==> config.mk <==
export PLATFORM = ihp-sg13g2
export DESIGN_NAME = led_band_fc_sequencer
export DESIGN_NICKNAME = d
export VERILOG_FILES = /design/src/rtl/led_band_pkg.sv /design/src/rtl/led_sclk_gen.sv /design/src/rtl/led_band_fc_sequencer.sv
export SDC_FILE = /design/constraint.sdc
export NUM_CORES = 1
export LEC_CHECK = 0
export ABC_AREA = 1
export BUFFER_PORTS_ARGS = -buffer_cell sg13g2_buf_2
export CORE_AREA = 18 18 81 84
export CTS_CLUSTER_SIZE = 4
export DETAILED_ROUTE_END_ITERATION = 8
export DIE_AREA = 0 0 99 102
export PLACE_DENSITY = 0.58
export SYNTH_ARGS = -nofsm -noshare
export SYNTH_HDL_FRONTEND = slang
export SYNTH_SLANG_ARGS = --single-unit
==> constraint.sdc <==
create_clock -name clk -period 1.5 [get_ports clk]
set_input_delay 0.3 -clock clk [delete_from_list [all_inputs] [get_ports clk]]
set_output_delay 0.3 -clock clk [all_outputs]
set_load 0.005 [all_outputs]
==> src/rtl/led_band_pkg.sv <==
// Shared constants, state type and phase-length helper for the LED band
// function-control write sequencer.
package led_band_pkg;

    localparam int unsigned FCWRTEN_EDGES = 15;
    localparam int unsigned FC_WIDTH      = 48;
    localparam int unsigned WRTFC_EDGES   = 5;
    localparam int unsigned EDGE_CNT_W    = 6;

    typedef enum logic [1:0] {
        IDLE = 2'd0,
        EN   = 2'd1,
        DATA = 2'd2,
        WR   = 2'd3
    } fc_seq_state_t;

    // Number of SCLK rising edges that make up each phase of the FC write.
    function automatic logic [EDGE_CNT_W-1:0] phase_edges(input fc_seq_state_t st);
        logic [EDGE_CNT_W-1:0] edges;
        case (st)
            EN:      edges = EDGE_CNT_W'(FCWRTEN_EDGES);
            DATA:    edges = EDGE_CNT_W'(FC_WIDTH);
            WR:      edges = EDGE_CNT_W'(WRTFC_EDGES);
            default: edges = {EDGE_CNT_W{1'b0}};
        endcase
        return edges;
    endfunction

endpackage

==> src/rtl/led_sclk_gen.sv <==
// Free-running SCLK divider for the FC sequence; strobes flag the clk edge at
// which sclk is about to rise or fall.
module led_sclk_gen
    import led_band_pkg::*;
#(
    parameter int unsigned SCLK_HALF = 2
) (
    input  logic clk,
    input  logic rst_n,
    input  logic run,
    output logic sclk,
    output logic rise_stb,
    output logic fall_stb
);

    localparam int unsigned CNT_W = (SCLK_HALF > 1) ? $clog2(SCLK_HALF) : 1;
    localparam logic [CNT_W-1:0] HALF_LAST = CNT_W'(SCLK_HALF - 1);

    logic [CNT_W-1:0] half_cnt_r;
    logic             sclk_r;
    logic             wrap_s;

    // Half-period terminal count decides the toggle edge.
    always_comb begin
        wrap_s   = run && (half_cnt_r == HALF_LAST);
        rise_stb = wrap_s && !sclk_r;
        fall_stb = wrap_s && sclk_r;
    end

    // Divider state; sclk parks low whenever the sequence is not running.
    always_ff @(posedge clk or negedge rst_n) begin
        if (!rst_n) begin
            half_cnt_r <= {CNT_W{1'b0}};
            sclk_r     <= 1'b0;
        end else if (!run) begin
            half_cnt_r <= {CNT_W{1'b0}};
            sclk_r     <= 1'b0;
        end else if (wrap_s) begin
            half_cnt_r <= {CNT_W{1'b0}};
            sclk_r     <= ~sclk_r;
        end else begin
            half_cnt_r <= half_cnt_r + CNT_W'(1);
            sclk_r     <= sclk_r;
        end
    end

    assign sclk = sclk_r;

endmodule

==> src/rtl/led_band_fc_sequencer.sv <==
// Arbitrates SCLK/LAT between the grayscale streamer and the FC register write
// sequence (FCWRTEN, 48-bit shift, WRTFC) for one LED band.
module led_band_fc_sequencer
    import led_band_pkg::*;
#(
    parameter int unsigned SCLK_HALF     = 2,
    parameter bit          INIT_ON_RESET = 1'b1
) (
    input  logic clk,
    input  logic rst_n,
    input  logic fc_start,
    input  logic gs_busy,
    input  logic gs_sclk,
    input  logic gs_lat,
    output logic gs_hold,
    output logic busy,
    output logic done,
    output logic SCLK,
    output logic LAT
);

    fc_seq_state_t         state_r, state_nxt_s;
    logic [EDGE_CNT_W-1:0] edge_cnt_r, edge_cnt_nxt_s;
    logic                  pending_r, pending_nxt_s;
    logic                  sclk_r, sclk_nxt_s;
    logic                  lat_r, lat_nxt_s;
    logic                  busy_r, busy_nxt_s;
    logic                  done_r, done_nxt_s;
    logic                  hold_r, hold_nxt_s;
    logic                  enter_en_s;
    logic                  phase_end_s;
    logic                  gen_run_s;
    logic                  gen_sclk_s;
    logic                  rise_s;
    logic                  fall_s;

    assign gen_run_s = (state_r != IDLE);

    led_sclk_gen #(
        .SCLK_HALF (SCLK_HALF)
    ) u_sclk_gen (
        .clk      (clk),
        .rst_n    (rst_n),
        .run      (gen_run_s),
        .sclk     (gen_sclk_s),
        .rise_stb (rise_s),
        .fall_stb (fall_s)
    );

    // Next-state, edge counting and next output values.
    always_comb begin
        state_nxt_s    = state_r;
        edge_cnt_nxt_s = edge_cnt_r + (rise_s ? EDGE_CNT_W'(1) : EDGE_CNT_W'(0));
        sclk_nxt_s     = gen_sclk_s ^ (rise_s | fall_s);
        lat_nxt_s      = lat_r;
        done_nxt_s     = 1'b0;
        enter_en_s     = 1'b0;
        // LAT only ever moves on the falling SCLK transition that closes a phase.
        phase_end_s    = fall_s && (edge_cnt_r == phase_edges(state_r));

        case (state_r)
            IDLE: begin
                edge_cnt_nxt_s = {EDGE_CNT_W{1'b0}};
                if (pending_r && !gs_busy) begin
                    state_nxt_s = EN;
                    sclk_nxt_s  = 1'b0;
                    lat_nxt_s   = 1'b1;
                    enter_en_s  = 1'b1;
                end else begin
                    sclk_nxt_s  = gs_sclk;
                    lat_nxt_s   = gs_lat;
                end
            end
            EN: begin
                if (phase_end_s) begin
                    state_nxt_s    = DATA;
                    lat_nxt_s      = 1'b0;
                    edge_cnt_nxt_s = {EDGE_CNT_W{1'b0}};
                end else begin
                    state_nxt_s    = EN;
                end
            end
            DATA: begin
                if (phase_end_s) begin
                    state_nxt_s    = WR;
                    lat_nxt_s      = 1'b1;
                    edge_cnt_nxt_s = {EDGE_CNT_W{1'b0}};
                end else begin
                    state_nxt_s    = DATA;
                end
            end
            WR: begin
                if (phase_end_s) begin
                    state_nxt_s    = IDLE;
                    lat_nxt_s      = 1'b0;
                    sclk_nxt_s     = 1'b0;
                    done_nxt_s     = 1'b1;
                    edge_cnt_nxt_s = {EDGE_CNT_W{1'b0}};
                end else begin
                    state_nxt_s    = WR;
                end
            end
            default: begin
                state_nxt_s    = IDLE;
                sclk_nxt_s     = 1'b0;
                lat_nxt_s      = 1'b0;
                edge_cnt_nxt_s = {EDGE_CNT_W{1'b0}};
            end
        endcase

        // A request arriving while the sequence starts is kept for a re-run.
        pending_nxt_s = fc_start || (pending_r && !enter_en_s);
        busy_nxt_s    = (state_nxt_s != IDLE);
        hold_nxt_s    = pending_nxt_s || busy_nxt_s;
    end

    // State and registered outputs.
    always_ff @(posedge clk or negedge rst_n) begin
        if (!rst_n) begin
            state_r    <= IDLE;
            edge_cnt_r <= {EDGE_CNT_W{1'b0}};
            pending_r  <= INIT_ON_RESET;
            sclk_r     <= 1'b0;
            lat_r      <= 1'b0;
            busy_r     <= 1'b0;
            done_r     <= 1'b0;
            hold_r     <= INIT_ON_RESET;
        end else begin
            state_r    <= state_nxt_s;
            edge_cnt_r <= edge_cnt_nxt_s;
            pending_r  <= pending_nxt_s;
            sclk_r     <= sclk_nxt_s;
            lat_r      <= lat_nxt_s;
            busy_r     <= busy_nxt_s;
            done_r     <= done_nxt_s;
            hold_r     <= hold_nxt_s;
        end
    end

    assign SCLK    = sclk_r;
    assign LAT     = lat_r;
    assign busy    = busy_r;
    assign done    = done_r;
    assign gs_hold = hold_r;

endmodule

Yosys cells after proc, flatten, opt, wreduce, memory -nomap -nowiden:

Index checks and enable logic that the tools add are counted.

* output and inout port bits: 5
* register bits after elaboration: 16

* equal/unequal tests: 7
* reduce and logical (&&, ||, !) cells: 17
* mux-type cells: 24
* bitwise logic cells: 3
* $add $sub $neg: 2

Operators by type and width (count)
* one-hot mux 6 bit (3 select lines): 1
* 2-to-1 mux 1 bit: 15
* one-hot mux 6 bit (2 select lines): 1
* one-hot mux 2 bit (4 select lines): 1
* adder 6 x 1 -> 6 bit: 1
* equality test 6 bit: 1
* logical AND 1 bit: 6
* 2-to-1 mux 2 bit: 3
* 2-to-1 mux 6 bit: 1
* equality test 2 bit (second input constant): 2
* != test 2 bit (second input constant): 2
* nonzero test 2 bit: 2
* logical NOT 1 bit: 3
* one-hot mux 1 bit (3 select lines): 1
* OR reduction 3 bit: 1
* equality test 2 x 1 -> 1 bit (second input constant): 1
* logical NOT 2 bit: 1
* logical OR 1 bit: 2
* != test 2 x 1 -> 1 bit (second input constant): 1
* one-hot mux 1 bit (2 select lines): 1
* AND reduction 2 bit: 1
* OR reduction 2 bit: 1
* adder 1 bit (second input constant): 1
* NOT 1 bit: 1
* other kinds (2): 2

Depth between registers and ports, before layout:

Gate-level depths: netlist (run 1).

* depth in word-level cells: 8
* mapped depth: 10
* depth with buffers taken out: 10

By module:

A second synthesis (run 1) with hierarchy kept.

* cell total of the unflattened synthesis: 93
* area total of the unflattened synthesis: 1424.3 µm²

By module, submodules not included
* led_band_fc_sequencer: instances 1, cells each 82, area an instance 1248.3 µm²
* led_sclk_gen: instances 1, cells each 11, area an instance 176.0 µm²

Least setup slack after synthesis (run 1):

No wires, ideal clock.

* kind: reg2reg
* start point: register state_r[1]
* end point: register edge_cnt_r[5]
* setup slack: 0.523 ns
* setup time: 0.119 ns
* arrival: 0.859 ns
* required time: 1.381 ns
* buffers on the path: 0
* stages on the path, launching flop included: 10
* cell sequence: dfrbpq_1 -> nor2_2 -> inv_4 -> nand3_1 -> nor3_2 -> nand2_2 -> nor2b_2 -> nand3_1 -> nand2b_1 -> nor2_1

* word-level cells in the longest chain between the ends: 7

RTL lines
* start: declaration: RTL line led_band_fc_sequencer.sv:22 `fc_seq_state_t state_r, state_nxt_s;`
* start signal: assignment: RTL line led_band_fc_sequencer.sv:129 `state_r <= state_nxt_s;`
* nonzero test 2 bit: RTL line led_band_fc_sequencer.sv:37 `assign gen_run_s = (state_r != IDLE);`
* logical AND 1 bit: RTL line led_sclk_gen.sv:25 `wrap_s = run && (half_cnt_r == HALF_LAST);`
* logical AND 1 bit: RTL line led_sclk_gen.sv:26 `rise_stb = wrap_s && !sclk_r;`
* 2-to-1 mux 1 bit: RTL line led_band_fc_sequencer.sv:53 `edge_cnt_nxt_s = edge_cnt_r + (rise_s ? EDGE_CNT_W'(1) : EDGE_CNT_W'(0));`
* adder 6 x 1 -> 6 bit: RTL line led_band_fc_sequencer.sv:53
* 2-to-1 mux 6 bit: RTL line led_band_fc_sequencer.sv:75, led_band_fc_sequencer.sv:84, led_band_fc_sequencer.sv:93
* one-hot mux 6 bit (2 select lines) *: RTL line led_band_fc_sequencer.sv:61 `case (state_r)`
* named net edge_cnt_nxt_s[5]: RTL line led_band_fc_sequencer.sv:23 `logic [EDGE_CNT_W-1:0] edge_cnt_r, edge_cnt_nxt_s;`
* end signal: assignment: RTL line led_band_fc_sequencer.sv:121 `edge_cnt_r <= {EDGE_CNT_W{1'b0}};`
* end signal: assignment: RTL line led_band_fc_sequencer.sv:130 `edge_cnt_r <= edge_cnt_nxt_s;`
* end: declaration: RTL line led_band_fc_sequencer.sv:23

The timed path passes the listed nets; every way through them passes the cells marked *.
A chain may end at the register's enable or synchronous reset.

Worst setup path in the final report (run 1):

Same ends and word-level chain as after synthesis.

==> results of run 1 <==
==> power groups by stage <==
stage	clock [mW]	sequential, mW	combinational, mW
2_1_floorplan	0	0.565	0.00128
3_3_place_gp	0	0.565	0.0133
3_5_place_dp	0	0.565	0.0134
4_1_cts	0.156	0.558	0.0135
5_1_grt	0.176	0.557	0.0147
6_report	0.150	0.558	0.0130
==> cell families (layout without fill, tap and decap cells) <==
group / count (synthesis) / count (layout) / synth area share, %
buffers and inverters: 17 / 34 / 7.00
AND/OR/NAND/NOR: 52 / 52 / 31.9
XOR/XNOR: 1 / 1 / 1.02
AO/OA/AOI/OAI: 8 / 8 / 5.09
flip-flops: 16 / 16 / 55.0
==> final timing paths <==
check / start / end / slack (ns) / cells past startpoint
hold / removal: fc_start / pending_r / 0.25 / 2
hold reg to reg: u_sclk_gen.half_cnt_r / u_sclk_gen.half_cnt_r / 0.29 / 1
setup / recovery: state_r[1] / edge_cnt_r[5] / 0.36 / 9
setup reg to reg: state_r[1] / edge_cnt_r[5] / 0.36 / 9
max in group asynchronous: rst_n / u_sclk_gen.half_cnt_r / 0.90 / 2
min in group asynchronous: rst_n / state_r[1] / 0.30 / 1
==> sequential cells by signal, summed over array words and instances (netlist names) <==
name and flops:
done 1, state_r 2, SCLK 1, gs_hold 1
u_sclk_gen.sclk 1, u_sclk_gen.half_cnt_r 1, LAT 1, pending_r 1
busy 1, edge_cnt_r 6
==> area by class of cell <==
type                            instances  area, um2
Timing Repair Buffer                   12        105
Fill cell                             270       2430
Clock buffer                            5       45.4
Multi-Input combinational cell         61        543
Inverter                               17       99.8
Sequential cell                        16        784
==> per-layer routing <==
metal	track usage, %	wire length [um]	vias up
Metal5	0	0	-
Metal4	0	28	0
Metal3	5.20	972	6
Metal2	8.93	1110	278
Metal1	-	-	340
==> cells in the mapped netlist <==
| master | count | area [um2] |
|---|---|---|
| inv_2 | 1 | 7.26 |
| nand2_1 | 13 | 94.3 |
| nand2_2 | 4 | 43.5 |
| nand3b_1 | 1 | 12.7 |
| o21ai_1 | 3 | 27.2 |
| nor3_1 | 6 | 54.4 |
| inv_4 | 1 | 10.9 |
| nor2b_1 | 1 | 9.07 |
| xnor2_1 | 1 | 14.5 |
| nand2b_1 | 1 | 9.07 |
| inv_1 | 15 | 81.6 |
| nor2_1 | 16 | 116 |
| a21oi_1 | 5 | 45.4 |
| nand3_1 | 4 | 36.3 |
| nor2b_2 | 2 | 25.4 |
| nor2_2 | 1 | 10.9 |
| dfrbpq_1 | 16 | 784 |
| nor3_2 | 2 | 32.7 |
| nand4_1 | 1 | 10.9 |
==> stage by stage <==
stage	hold WS, ns	instance area (um2)	utilization (%)
2_1_floorplan	0.257	1430	-
4_1_cts	0.247	1580	39.3
3_5_place_dp	0.283	1530	38.2
3_3_place_gp	0.281	1530	38.2
6_report	0.246	1580	39.3
5_1_grt	0.226	1580	39.3
==> worst max-delay path, stage by stage, from the launching register on <==
cell and delay (ns):
dfrbpq_1 0.24, nor2_2 0.10, inv_4 0.04, nand3_1 0.13
nor3_2 0.15, nand2_2 0.09, nor2b_2 0.10, nand3_1 0.09
nand2b_1 0.05, nor2_1 0.03
==> results.yml, run 1 <==
global_routing:
  antenna_found_initial: 0
  gr-usage-all-layers_pct: 3.44
  overflow: 0
  grt_max_degree: 9
  grt_pass1_vias: 658
  grt_pass1_wl_um: 3720
placed_design:
  io_buffers: 10
  place_ws_ns: 0.363
  dpl.hpwl_um: 1700
  place_congestion: 0.450
  placedCellCount: 106
worst_hold_path:
  hp-class: "in -> reg"
cts:
  cts-root-buf: "buf_2"
  numCtsBuffers: 5
  h-tree-depth: 2
  insertion_delay_ns: 0.18
  cts_resized: 0
  cts.clk_slew.worst_paths_ns: 0.04
  post-cts-setup-buffer-count: 0
  clock_sinks: 16
  cts_hold_buf: 0
  clockBufferDepth: 2
  cts_tree: "done"
run_status:
  status: "finished clean"
timing:
  maxSlewViolCount: 0
  fin_worst_skew_ns: 0.00417
  max_freq_mhz: 877
  hold_violations: 0
  drv_fanout: 0
  layout_min_cycle_time_ns: 1.14
  finalSetupTns_ns: 0
  fin_ws_ns: 0.360
  min_period_over_period_pct: 76.0
  rsz0062_at_grt: "no"
  worst_slew_pin_slew_ns: 0.232
  setup_viol: 0
  maxSlewHeadroom_pct: 90.8
route:
  drt_iter0_drc: 31
  wl_per_cell_um: 19.1
  viasPerCell: 5.62
  remaining_drc_errors: 0
  via_count: 624
  ant_nets: 0
  firstDrtPassIters: 4
  wl_um: 2120
synth:
  netlist_area_um2: 1430
  synth-seq-cells: 16
  synth.avg_cell_area_um2: 15.2
  synth_warnings: 1
  syn-num-nets: 100
  syn_inst: 94
  seq_area_frac_synth_pct: 55.0
  synth.distinct_cells: 19
worst_setup_path:
  startpoint_type: "flip-flop"
  worstSetupPathType: "reg -> reg"
  worstPathArrival_ns: 1.21
  cp_max_fo: 5
  cp.required_ns: 1.57
  cp-end-kind: "flip-flop"
floorplan:
  boundaryPins: 11
  core_um2: 4010
  die_h_um: 102
  nWellTaps: 0
  dieArea_um2: 10100
  start_util_pct: 35.6
  rows: 17
  die_w_um: 99
power:
  p_switching_uw: 92.0
  p_int_uw: 628
  powerDensity_nw_per_um2: 457
  finalPower_uw: 721
  p_sw_share_pct: 12.8
  leakagePower_nw: 154
  pwr-share-seq_pct: 77.4
  pwr-share-clk_pct: 20.8
  max-vdd-ir-drop_mv: 1.39
  power_frac_comb_pct: 1.8
finish:
  layout_common_cells: "dfrbpq_1 (16), nor2_1 (16), inv_1 (15), buf_2 (15), nand2_1 (13)"
  nets: 119
  drive_above_1_share_pct: 23.4
  diodes: 0
  areaGrowthSynthToFinish_pct: 10.6
  finalNonFillerCells: 111
run:
  maxCapViolations: 0
No activity file was read; power rests on OpenSTA's default activity.
==> inputs of run 2 (changes only) <==
--- a/config.mk
+++ b/config.mk
@@ -11,7 +11,7 @@
 export CTS_CLUSTER_SIZE = 4
 export DETAILED_ROUTE_END_ITERATION = 8
 export DIE_AREA = 0 0 99 102
-export PLACE_DENSITY = 0.58
+export PLACE_DENSITY = 0.6
 export SYNTH_ARGS = -nofsm -noshare
 export SYNTH_HDL_FRONTEND = slang
 export SYNTH_SLANG_ARGS = --single-unit
==> constraint.sdc (replaced) <==
create_clock -name clk -period 1 [get_ports clk]
set_input_delay 0.2 -clock clk [delete_from_list [all_inputs] [get_ports clk]]
set_output_delay 0.2 -clock clk [all_outputs]
set_load 0.005 [all_outputs]
==> run 2 against run 1 <==
Net effect:
- the run now ends with setup timing unresolved
- largest power group unchanged
- combinational power rose by 55%
- via count grew 8.8%
- final area grew 14%
- first-iteration DRC count grew 13%
- count of clock-buffer cells in the layout unchanged
- die area unchanged
- flip-flop and latch count is the same
==> results.yml, run 2 (same netlist as run 1, synthesis figures left out) <==
run_status:
  status: "finished, violations left"
  failed_checks: "setup timing"
cts:
  numCtsBuffers: 5
  cts_tree: "done"
  cts.clk_slew.worst_paths_ns: 0.05
  clockBufferDepth: 2
  cts-root-buf: "buf_2"
  insertion_delay_ns: 0.18
  cts_hold_buf: 0
  clock_sinks: 16
  h-tree-depth: 2
power:
  power_frac_comb_pct: 1.8
  leakagePower_nw: 143
  powerDensity_nw_per_um2: 611
  p_switching_uw: 147
  pwr-share-seq_pct: 76.8
  pwr-share-clk_pct: 21.3
  p_int_uw: 946
  max-vdd-ir-drop_mv: 2.60
  p_sw_share_pct: 13.4
timing:
  drv_fanout: 0
  fin_ws_ns: -0.0667
  fin_worst_skew_ns: 0.00815
  holdWs_ns: 0.141
  min_period_over_period_pct: 107
  maxSlewViolCount: 0
  layout_min_cycle_time_ns: 1.07
  hold_violations: 0
  maxSlewHeadroom_pct: 90.9
  rsz0062_at_grt: "yes"
  worst_slew_pin_slew_ns: 0.228
  max_freq_mhz: 937
  setup_viol: 11
floorplan:
  boundaryPins: 11
  nWellTaps: 0
  rows: 17
  die_w_um: 99
  dieArea_um2: 10100
  core_um2: 4010
  start_util_pct: 35.6
  die_h_um: 102
global_routing:
  grt_pass1_vias: 700
  gr-usage-all-layers_pct: 3.66
  antenna_found_initial: 0
  grt_max_degree: 9
  overflow: 0
  grt_pass1_wl_um: 3870
worst_setup_path:
  cp_max_fo: 6
  worstSetupPathType: "reg -> reg"
  worstPathArrival_ns: 1.14
  cp.required_ns: 1.07
  cp-end-kind: "flip-flop"
  startpoint_type: "flip-flop"
finish:
  nets: 138
  diodes: 0
  design_area_um2: 1790
  top_regs: "edge_cnt_r (6), state_r (2)"
  largest_reg_flops: 6
  regMostFlops: "edge_cnt_r"
  areaGrowthSynthToFinish_pct: 25.6
  final_util_pct: 44.7
  multi_input_area_um2: 593
  seq_area_um2: 798
  fillers: 267
  layout_common_cells: "buf_2 (19), buf_1 (17), inv_1 (13), nand2_1 (12), nor2_1 (11)"
  final_common_cell: "buf_2"
  drive_above_1_share_pct: 39.2
route:
  ant_nets: 0
  firstDrtPassIters: 4
  wl_per_cell_um: 17.5
  remaining_drc_errors: 0
  dr_wl_metal4_um: 33
  viasPerCell: 5.22
  wl_metal2_um: 1280
  routed-wl-metal3_um: 959
  via_count: 679
  drt_iter0_drc: 35
  wl_um: 2280
placed_design:
  dpl.hpwl_um: 1710
  place_ws_ns: -0.0636
  place_congestion: 0.450
  placed_area_um2: 1600
  io_buffers: 10
run:
  maxCapViolations: 0
worst_hold_path:
  hp-class: "in -> reg"
## run 2: changes by cell type in the layout (fill, tap and decap cells not counted), moves of 4 or more
| cell | previous run | this run |
|---|---|---|
| dfrbpq_2 | 0 | 8 |
| nor2_2 | 1 | 6 |
| dfrbpq_1 | 16 | 8 |
| buf_1 | 2 | 17 |
| buf_2 | 15 | 19 |
| nor2_1 | 16 | 11 |
## run 2: worst paths after layout
path / from / slack, ns / cells after the start / endpoint
max in group asynchronous: rst_n / 0.54 / 2 / pending_r
worst max register to register: state_r[1] / -0.07 / 10 / edge_cnt_r[0]
worst max-delay path: state_r[1] / -0.07 / 10 / edge_cnt_r[0]
worst min register to register: u_sclk_gen.half_cnt_r / 0.28 / 1 / u_sclk_gen.half_cnt_r
min in group asynchronous: rst_n / 0.43 / 2 / state_r[1]
worst min-delay path: fc_start / 0.14 / 2 / pending_r
## run 2: worst max-delay path, cell delays in order, from the launching register on
cell and delay (ns):
dfrbpq_2 0.22, buf_2 0.09, nand2_2 0.08, nor2_2 0.07, a21oi_2 0.04, nor3_2 0.13, buf_1 0.10, inv_2 0.03
nand2_2 0.06, buf_2 0.10, nor3_1 0.03
## run 2: layout make-up
class                      instances  share of cell area (%)
timing repair buffer              31                    14.0
inverter                          17                    5.78
clock buffer                       5                    2.53
sequential                        16                    44.6
multi-input combinational         61                    33.1
## run 2: layer usage
metal	up-vias	GRT usage [%]	share of wire [%]
Metal5	-	0	0
Metal4	0	0	1.5
Metal3	7	5.43	42
Metal2	294	9.64	56
Metal1	378	-	-
## run 2: what timing repair did
| item | CTS | global route |
|---|---|---|
| endpoints found under the setup margin | 7 | 12 |
| endpoints found under the hold margin | 0 | 0 |
| pin swaps | 5 | 8 |
| resized for setup | 10 | 13 |
| setup buffers | 4 | 6 |
## run 2: power groups by stage
stage	combinational, mW	sequential (mW)	clock [mW]
5_1_grt	0.0223	0.838	0.277
4_1_cts	0.0202	0.839	0.241
6_report	0.0201	0.840	0.233
3_3_place_gp	0.0199	0.847	0
3_5_place_dp	0.0196	0.847	0
2_1_floorplan	0.00192	0.848	0
## run 2: per-stage QoR
step | TNS (ns) | instances | power (mW)
after floorplan | 0 | 94 | 0.850
after global placement | -0.0537 | 116 | 0.867
after detailed placement | -0.167 | 116 | 0.867
after CTS | -0.0242 | 124 | 1.10
after global routing | -1.26 | 130 | 1.14
final | -0.420 | 130 | 1.09
==> inputs of run 3 (changes only) <==
--- a/config.mk
+++ b/config.mk
@@ -8,9 +8,11 @@
 export ABC_AREA = 1
 export BUFFER_PORTS_ARGS = -buffer_cell sg13g2_buf_2
 export CORE_AREA = 18 18 81 84
+export CTS_BUF_LIST = sg13g2_buf_4
 export CTS_CLUSTER_SIZE = 4
 export DETAILED_ROUTE_END_ITERATION = 8
 export DIE_AREA = 0 0 99 102
+export GPL_ROUTABILITY_DRIVEN = 1
 export PLACE_DENSITY = 0.6
 export SYNTH_ARGS = -nofsm -noshare
 export SYNTH_HDL_FRONTEND = slang
==> run 3 against run 2 <==
Net effect:
- clock power is 39% higher
- register-to-register slack better by 0.02 ns
- the flow still finishes with violations (setup timing)
- utilization is 0.36 points higher
- routed wire length is 0.44% lower
- worst setup slack better by 0.023 ns
- die area stayed put
- count of clock-buffer cells in the layout stayed put
- flip-flop and latch count stayed put
- final area is 0.81% higher
==> results.yml, run 3 (same netlist as run 1, synthesis figures left out) <==
route:
  wl_um: 2270
  remaining_drc_errors: 0
  routed-wl-metal3_um: 932
  viasPerCell: 5.18
  dr_wl_metal4_um: 10
  ant_nets: 0
  drt_iter0_drc: 50
  via_count: 668
  wl_per_cell_um: 17.6
  firstDrtPassIters: 4
  wl_metal2_um: 1320
worst_setup_path:
  worstPathArrival_ns: 1.11
  startpoint_type: "flip-flop"
  cp-end-kind: "flip-flop"
  crit_slowest_cell: "dfrbpq_2"
  worstPathCellList: "buf_2, nand2_2, nor2_2, a21oi_2, nor3_2, buf_1, inv_2, nand2_2, buf_2, nor3_1"
  r2r_end: "edge_cnt_r[0]"
  slowest_delay_ns: 0.21
  reg2reg_depth: 10
  cp.required_ns: 1.07
  cp_max_fo: 6
  reg2reg_from: "state_r[1]"
  worstSetupPathType: "reg -> reg"
  r2r_slack_ns: -0.04
power:
  max-vdd-ir-drop_mv: 2.88
  power_frac_comb_pct: 1.6
  p_sw_share_pct: 12.9
  pwr-share-clk_pct: 27.3
  powerDensity_nw_per_um2: 657
  p_int_mw: 1.03
  p_switching_uw: 153
  leakagePower_nw: 142
  finalPower_mw: 1.19
  pwr-share-seq_pct: 71.0
timing:
  maxSlewHeadroom_pct: 91.0
  max_freq_mhz: 958
  finalSetupTns_ns: -0.269
  setup_viol: 8
  drv_fanout: 0
  fin_worst_skew_ns: 0.00314
  hold_violations: 0
  rsz0062_at_grt: "yes"
  fin_ws_ns: -0.0435
  holdWs_ns: 0.140
  layout_min_cycle_time_ns: 1.04
  maxSlewViolCount: 0
  min_period_over_period_pct: 104
  worst_slew_pin_slew_ns: 0.226
worst_hold_path:
  hp-class: "in -> reg"
  min_from: "fc_start"
  holdPathStages: 2
  hold-path-endpoint: "pending_r"
floorplan:
  start_util_pct: 35.6
  boundaryPins: 11
  core_um2: 4010
  nWellTaps: 0
  die_w_um: 99
  rows: 17
  dieArea_um2: 10100
  die_h_um: 102
global_routing:
  grt_max_degree: 9
  gr-usage-all-layers_pct: 3.61
  grt_pass1_vias: 690
  antenna_found_initial: 0
  grt_pass1_wl_um: 3830
  overflow: 0
finish:
  final_common_cell: "buf_1"
  top_regs: "edge_cnt_r (6), state_r (2)"
  areaGrowthSynthToFinish_pct: 26.6
  finalNonFillerCells: 129
  final_util_pct: 45.0
  regMostFlops: "edge_cnt_r"
  diodes: 0
  nets: 137
  drive_above_1_share_pct: 38.8
  largest_reg_flops: 6
  layout_common_cells: "buf_1 (17), buf_2 (13), nor2_1 (12), inv_1 (12), nand2_1 (11)"
placed_design:
  dpl.hpwl_um: 1710
  placedCellCount: 116
  io_buffers: 10
  place_congestion: 0.450
cts:
  cts_tree: "done"
  clock_sinks: 16
  cts_hold_buf: 0
  h-tree-depth: 2
  insertion_delay_ns: 0.18
  cts-root-buf: "buf_4"
  clockBufferDepth: 2
  numCtsBuffers: 5
  cts.clk_slew.worst_paths_ns: 0.04
run_status:
  status: "finished, violations left"
  failed_checks: "setup timing"
run:
  maxCapViolations: 0
==> run 3: cell count changes in the layout (fill, tap and decap cells not counted), sizes merged <==
cell	before	now
buf	36	35
==> run 3: how the worst max path moves through the flow <==
stage                           from       endpoint  slack [ns]
after floorplan           state_r[1]  edge_cnt_r[5]        0.02
after global placement    state_r[1]        gs_hold       -0.04
after detailed placement  state_r[1]        gs_hold       -0.06
after CTS                 state_r[1]        gs_hold       -0.01
after global routing      state_r[1]     state_r[1]       -0.13
final                     state_r[1]  edge_cnt_r[0]       -0.04
==> run 3: layout make-up <==
class,count,area (um2)
inverters,17,105
fillers,267,2200
flip-flops and latches,16,798
repair buffers,30,241
clock buffers,5,72.6
multi-input cells,61,588
==> run 3: power groups by stage <==
stage,Sequential [mW],Combinational [mW],Clock (mW)
2_1_floorplan,0.848,0.00192,0
3_3_place_gp,0.847,0.0199,0
3_5_place_dp,0.847,0.0196,0
4_1_cts,0.842,0.0198,0.333
5_1_grt,0.842,0.0216,0.369
6_report,0.843,0.0193,0.324
==> run 3: worst max-delay path, delay by kind of cell, from the launching register on <==
family | cells | cell delay [ns]
AOI/OAI and AO/OA | 1 | 0.04
buffers and inverters | 4 | 0.31
DFF | 1 | 0.21
and+or+nand+nor | 5 | 0.37
==> run 3: timing repair <==
item / 4_1_cts / 5_1_grt
cloned: 0 / 0
setup endpoints to repair: 7 / 12
setup buffers: 3 / 6
resized for setup: 11 / 11
pin swaps: 4 / 4
==> run 3: through the flow <==
step,setup WS (ns),instance area (um2)
final,-0.0435,1810
after global routing,-0.129,1810
after CTS,-0.0143,1720
after detailed placement,-0.0636,1600
after global placement,-0.0406,1600
after floorplan,0.0226,1430
==> run 3: routing by layer <==
layer / vias to the layer above / global-route usage [%] / share of wire [%]
Metal1: 381 / - / -
Metal2: 281 / 9.26 / 58
Metal3: 6 / 5.54 / 41
Metal4: 0 / 0 / 0.44
Metal5: - / 0 / 0
